--- src/rtl/irq_arbiter.sv ---
// Fixed-priority interrupt arbiter with memory-mapped ENABLE/PENDING/MODE/ACTIVE registers.
// Optional software trigger register at offset 4 when IRQ_ARBITER_SWTRIG_EN is defined.
module irq_arbiter #(
  parameter int unsigned NUM_SRC        = 8,
  parameter logic [15:0] BASE_ADDR      = 16'h1010,
  parameter int unsigned HOLDOFF_CYCLES = 2
) (
  input  logic               clk,
  input  logic               rst_n,
  input  logic [NUM_SRC-1:0] src_irq,
  input  logic [15:0]        io_address,
  input  logic [7:0]         io_wdata,
  input  logic               io_we,
  input  logic               io_re,
  output logic [7:0]         io_rdata,
  output logic               cpu_irq,
  input  logic               cpu_irq_clr
);

  localparam logic [7:0] SRC_MASK  = 8'((9'd1 << NUM_SRC) - 9'd1);
  localparam logic [3:0] HOLD_INIT = 4'(HOLDOFF_CYCLES);

  typedef enum logic [1:0] {
    S_IDLE,
    S_ASSERT,
    S_HOLDOFF
  } state_e;

  state_e     state_q;
  logic [7:0] en_q, pend_q, mode_q, src_q, rdata_q;
  logic [2:0] active_id_q;
  logic       active_valid_q;
  logic       irq_q;
  logic [3:0] hold_q;

  logic [7:0] src_ext, en_d, mode_d, pend_d, pend_set, pend_clr, req, rd_val;
  logic [2:0] win_id;
  logic       sel_en, sel_pend, sel_mode, sel_act, ack, withdraw;

  assign src_ext  = 8'(src_irq) & SRC_MASK;
  assign sel_en   = (io_address == BASE_ADDR);
  assign sel_pend = (io_address == BASE_ADDR + 16'd1);
  assign sel_mode = (io_address == BASE_ADDR + 16'd2);
  assign sel_act  = (io_address == BASE_ADDR + 16'd3);
`ifdef IRQ_ARBITER_SWTRIG_EN
  logic sel_sw;
  assign sel_sw   = (io_address == BASE_ADDR + 16'd4);
`endif

  always_comb begin
    en_d   = en_q;
    mode_d = mode_q;
    if (io_we && sel_en)   en_d   = io_wdata & SRC_MASK;
    if (io_we && sel_mode) mode_d = io_wdata & SRC_MASK;

    pend_set = (src_ext & ~src_q & mode_q) | (src_ext & ~mode_q);
`ifdef IRQ_ARBITER_SWTRIG_EN
    if (io_we && sel_sw) pend_set = pend_set | io_wdata;
`endif
    pend_clr = '0;
    if (io_we && sel_pend) pend_clr = io_wdata;
    ack = (state_q == S_ASSERT) && cpu_irq_clr;
    if (ack) pend_clr[active_id_q] = 1'b1;
    // set terms are OR'd after the clear so a same-cycle set wins
    pend_d = ((pend_q & ~pend_clr) | pend_set) & SRC_MASK;

    // withdraw looks at next-state values so the request drops at the write edge
    withdraw = !en_d[active_id_q] || !pend_d[active_id_q];

    req    = pend_q & en_q;
    win_id = '0;
    for (int unsigned i = 8; i > 0; i--) begin
      if (req[i-1]) win_id = 3'(i - 1);
    end

    rd_val = '0;
    if (sel_en)   rd_val = en_q;
    if (sel_pend) rd_val = pend_q;
    if (sel_mode) rd_val = mode_q;
    if (sel_act)  rd_val = {active_valid_q, 4'b0000, active_id_q};
  end

  always_ff @(posedge clk) begin
    if (!rst_n) begin
      state_q        <= S_IDLE;
      en_q           <= '0;
      pend_q         <= '0;
      mode_q         <= '0;
      src_q          <= '0;
      rdata_q        <= '0;
      active_id_q    <= '0;
      active_valid_q <= 1'b0;
      irq_q          <= 1'b0;
      hold_q         <= '0;
    end else begin
      en_q   <= en_d;
      mode_q <= mode_d;
      pend_q <= pend_d;
      src_q  <= src_ext;
      if (io_re) rdata_q <= rd_val;

      case (state_q)
        S_IDLE: begin
          if (|req) begin
            active_id_q    <= win_id;
            active_valid_q <= 1'b1;
            irq_q          <= 1'b1;
            state_q        <= S_ASSERT;
          end else begin
            active_id_q    <= '0;
            active_valid_q <= 1'b0;
          end
        end
        S_ASSERT: begin
          if (cpu_irq_clr) begin
            irq_q   <= 1'b0;
            hold_q  <= HOLD_INIT;
            state_q <= S_HOLDOFF;
          end else if (withdraw) begin
            irq_q          <= 1'b0;
            active_valid_q <= 1'b0;
            active_id_q    <= '0;
            state_q        <= S_IDLE;
          end
        end
        S_HOLDOFF: begin
          hold_q <= hold_q - 4'd1;
          if (hold_q <= 4'd1) state_q <= S_IDLE;
        end
        default: state_q <= S_IDLE;
      endcase
    end
  end

  assign io_rdata = rdata_q;
  assign cpu_irq  = irq_q;

endmodule

--- config.mk ---
export PLATFORM = ihp-sg13g2
export DESIGN_NAME = irq_arbiter
export DESIGN_NICKNAME = d
export VERILOG_FILES = /design/src/rtl/irq_arbiter.sv
export SDC_FILE = /design/constraint.sdc
export NUM_CORES = 1
export LEC_CHECK = 0
export BUFFER_PORTS_ARGS = -buffer_cell sg13g2_buf_1
export CAP_MARGIN = 20
export CORE_ASPECT_RATIO = 1.25
export CORE_MARGIN = 18
export CORE_UTILIZATION = 52
export CTS_CLUSTER_SIZE = 6
export DETAILED_ROUTE_END_ITERATION = 16
export GPL_TIMING_DRIVEN = 1
export PLACE_DENSITY = 0.82
export SLEW_MARGIN = 20
export SYNTH_ARGS = -nofsm -noshare
export SYNTH_HDL_FRONTEND = slang
export SYNTH_SLANG_ARGS = --single-unit
--- constraint.sdc ---
create_clock -name clk -period 2.07 [get_ports clk]
set_input_delay 0.414 -clock clk [delete_from_list [all_inputs] [get_ports clk]]
set_output_delay 0.414 -clock clk [all_outputs]
set_load 0.005 [all_outputs]
-- Word level (Yosys, flattened, before mapping)
Index checks and enable logic that the tools add are counted.
- register bits: 51
- memories: 0
- bits of input ports: 37
- word-level logic and storage cells: 92
- bits in latches: 0
- ROM bits: 0
- bits in writable memories: 0
- multiply operators: 0
- shifts and indexed selects: 0
- reduce and logical (&&, ||, !) cells: 16
- multiplexer cells: 39
- bitwise logic cells: 11
- add/sub/neg operators: 1
- equal/unequal tests: 12
- divide/modulo/power cells: 0
- $lt $le $gt $ge: 3
- operators with widths (operator ; count):
    equality test 16 x 13 -> 1 bit, second input constant ; 4
    two-way mux 8 bit ; 7
    bitwise AND 8 bit ; 5
    two-way mux 3 bit ; 11
    inverter 8 bit ; 3
    bitwise OR 8 bit ; 3
    inequality test 2 bit, second input constant ; 5
    AND reduction 3 bit ; 3
    two-way mux 1 bit ; 8
    two-way mux 2 bit ; 4
    one-hot mux 4 bit (2 select lines) ; 1
    OR reduction 8 bit ; 1
    binary-select mux 1 bit (select 3 bit) ; 2
    one-hot mux 2 bit (3 select lines) ; 1
    one-hot mux 3 bit (2 select lines) ; 1
    logical AND 1 bit ; 5
    less-or-equal comparator 4 x 1 -> 1 bit, second input constant ; 1
    less-than comparator 3 x 4 -> 1 bit, second input constant ; 1
    two-way mux 4 bit ; 1
    one-hot mux 1 bit (2 select lines) ; 2
    nonzero test 2 bit ; 2
    subtractor 4 x 1 -> 4 bit, second input constant ; 1
    demux 1 bit (select 3 bit) ; 1
    greater-or-equal comparator 3 x 1 -> 1 bit, second input constant ; 1
    7 further kinds ; 8

-- Logic depth before layout (Yosys ltp)
- word-level depth: 16
- mapped depth: 10
- gate-level depth less buffers: 8

-- Worst setup path after synthesis
OpenSTA, ideal clock, no wires.
- kind: in2reg
- start: in io_address[9]
- end: reg active_id_q[1]
- data required time: 1.948 ns
- arrival time: 2.034 ns
- setup time: 0.122 ns
- setup slack: -0.086 ns
- stages on the path: 8
- cell sequence: nor4_1 nand4_1 nor4_2 mux2_1 a221oi_1 o21ai_1 o21ai_1 mux2_1
- longest elaborated chain between the ends: 14
- elaborated cells between the ends (all ways): 20
- RTL lines (what ; line ; RTL):
    from (decl) ; 11 ; input logic [15:0] io_address,
    equality test 16 x 13 -> 1 bit ; 42 ; assign sel_pend = (io_address == BASE_ADDR + 16'd1);
    logical AND 1 bit ; 61 ; if (io_we && sel_pend) pend_clr = io_wdata;
    two-way mux 8 bit ; 61 ;
    bitwise OR 8 bit (no source line) ; n/a ;
    two-way mux 8 bit ; 63 ; if (ack) pend_clr[active_id_q] = 1'b1;
    inverter 8 bit ; 65 ; pend_d = ((pend_q & ~pend_clr) | pend_set) & SRC_MASK;
    bitwise AND 8 bit ; 65 ;
    bitwise OR 8 bit ; 65 ;
    binary-select mux 1 bit (select 3 bit) ; 68 ; withdraw = !en_d[active_id_q] || !pend_d[active_id_q];
    two-way mux 1 bit (not written as such) ; 68 ;
    logical NOT 1 bit ; 68 ;
    logical OR 1 bit (*) ; 68 ;
    inequality test 2 bit (no source line) (*) ; n/a ;
    AND reduction 3 bit (no source line) (*) ; n/a ;
    to (signal assigned) ; 105 ; active_id_q <= win_id;
    to (decl) ; 31 ; logic [2:0] active_id_q;
Mark *: on every way between the ends. The rest lies on a longest branch, timed or not. The select of a mux whose other input is x is not followed.
A chain may end at the register's enable or synchronous reset.

-- Worst setup path after layout
- start: in io_address[2]
- end: reg active_id_q[1]
Same word-level chain as after synthesis.

==> reports/results.ini <==
[run_status]
status=finished clean

[setup_path]
worstSetupStartpointType=primary input
critPathArrivalTime_ns=2.04
end_kind=flop
path_class=primary input to flop
critPathRequiredTime_ns=2.20
path_max_fanout=4
r2r_end=active_id_q[1]
worstRegToRegCells=10
r2r_start=active_id_q[1]
r2r_slack_ns=0.20

[clock_network]
hold_buffers=0
h-tree-depth=3
cts_setup_buffers=0
cts.sinks=51
cts_buffers=9
cts_root_buffer=buf_4
cts.repair.resized=0
cts_tree=done
clk_latency_ns=0.24
clockBufferDepth=2
clk_pin_slew_worst_paths_ns=0.05

[yosys]
synth_xor_area_share_pct=0
synth.area.mux_share_pct=6.07
yosysSeqAreaShare_pct=45.2
synth_area_per_cell_um2=14.8
yosys_register_bits=51
synth_cell_types=29
synth_simple_gate_area_share_pct=25.5
syn_area_um2=5530
yosysWarnings=1
synth_comb_area_leader=simple AND/OR/NAND/NOR gates
ys.flop_type=dfrbpq_1
synth_compound_area_share_pct=18.4
syn_inst=373

[timing]
slew_violations=0
worst_slack_ns=0.157
whs_ns=0.306
hold_violations=0
period_share_pct=92.4
finalCriticalPeriod_ns=1.91
worstMarginPinSlew_ns=0.259
finClkSkew_ns=0.00706
setup_viol=0
rsz0062_at_grt=false
drv_fanout=0
fmax_ghz=0.523
relSlewSlack_pct=89.7

[power_and_ir_drop]
p_leak_nw=262
power_density_nw_per_um2=281
ir_worst_vdd_mv=2.48

[finish]
layout.nets=540
area_growth_pct=18.9
fill_cells=563
antenna_cells=0
layout_common_cells=buf_1, a21oi_1, dfrbpq_1, tiehi, nor2_1
final_common_cell=buf_1
drive_gt1_share_pct=3.16
final_cells=506

[hold_path]
hp-start=io_rdata[1]
hold_class=flop to flop
hold_end=io_rdata[1]
min_path_cells=2

[placed_design]
dp_hpwl_um=9470
portBuffers=45
routabilityCongestion=0.532
dp_slack_ns=-0.0296
dp.cells=492

[floorplan]
start_util_pct=53.2
die_width_um=128
pin_count=46
rows=30
die_y_um=151
die_area_um2=19400
tap_cells=0
core_area_um2=10400

[drt]
wl_per_cell_um=23.2
drt_iter0_drc=230
wl_metal4_um=1170
wl_metal3_um=4390
drt-metal2-wl_um=6140
drtPass1Iterations=4
route.vias.total=3039
ant_nets=0
drc_errors=0
viasPerCell=6.01
wirelength_um=11700

[grt]
grt_max_degree=9
grt_overflow=0
grt_antenna_before_repair=0
grtUsageTotal_pct=8.55
grt_pass1_wl_um=18600
grt_pass1_vias=2933

[run]
maxCapViolCount=0

==> critical path: stages <==
cell,delay [ns]
buf_1,0.05
nor4_1,0.16
nand3b_1,0.19
buf_1,0.14
nor3_2,0.17
o21ai_1,0.14
buf_1,0.11
a21o_1,0.13
a221oi_1,0.20
o21ai_1,0.09
buf_2,0.11
mux2_1,0.13
==> power breakdown <==
| group | internal, mW | switching, mW |
|---|---|---|
| Clock | 0.168 | 0.218 |
| Combinational | 0.0425 | 0.0637 |
| Sequential | 1.34 | 0.0110 |
| Total | 1.55 | 0.293 |
==> area by class of cell <==
type	count	area [µm²]	area share, %
Clock buffer	9	131	1.99
Sequential cell	51	2500	38.0
Tie cell	51	370	5.63
Multi-Input combinational cell	279	2780	42.2
Inverter	25	136	2.07
Timing Repair Buffer	86	637	9.69
Clock inverter	5	27.2	0.414
==> layer usage <==
metal | vias up | part of all wire (%) | global-route usage [%]
Metal1 | 1557 | - | -
Metal2 | 1299 | 52 | 23.2
Metal3 | 174 | 37 | 11.5
Metal4 | 9 | 9.9 | 0.775
Metal5 | - | 0.43 | 0
==> sequential cells by signal, summed over array words and instances, names as in the netlist <==
| register | count |
|---|---|
| state_q | 2 |
| pend_q | 8 |
| active_valid_q | 1 |
| mode_q | 8 |
| active_id_q | 3 |
| hold_q | 4 |
| cpu_irq | 1 |
| src_q | 8 |
| io_rdata | 8 |
| en_q | 8 |
==> cells in the mapped netlist, drive strengths merged, types with 7 or more instances <==
library cell / number / share of area, %
and2: 11 / 1.8
buf: 17 / 2.3
nand2b: 29 / 4.8
a221oi: 7 / 1.8
nor2: 36 / 4.7
a22oi: 9 / 1.8
inv: 25 / 2.5
a21oi: 58 / 9.5
nand2: 35 / 4.6
dfrbpq: 51 / 45
nor3: 7 / 1.3
nand3: 17 / 2.8
o21ai: 24 / 3.9
mux2: 8 / 2.6
==> worst max-delay path by stage <==
stage,startpoint,endpoint,slack [ns]
5_1_grt,io_address[2],active_id_q[1],0.08
3_3_place_gp,io_address[2],active_id_q[1],0.006
6_report,io_address[2],active_id_q[1],0.16
2_1_floorplan,io_address[9],active_id_q[1],-0.009
3_5_place_dp,io_address[2],active_id_q[1],-0.03
4_1_cts,io_address[2],active_id_q[0],0.23
==> logic make-up after synthesis <==
logic type             after synthesis
muxes                               13
and+or+nand+nor                    162
other                                1
AOI/OAI and AO/OA                  104
buffers and inverters               42
DFF                                 51
==> through the flow <==
| stage | utilization [%] | setup TNS [ns] | instance area (µm²) | power (mW) |
|---|---|---|---|---|
| finish | 63.2 | 0 | 6580 | 1.85 |
| global route | 63.2 | 0 | 6580 | 1.91 |
| CTS | 63.2 | 0 | 6580 | 1.86 |
| detailed placement | 61.7 | -0.0566 | 6420 | 1.48 |
| global placement | 61.7 | 0 | 6420 | 1.48 |
| floorplan | - | -0.0189 | 5910 | 1.43 |
(Power assumes the default switching activity.)
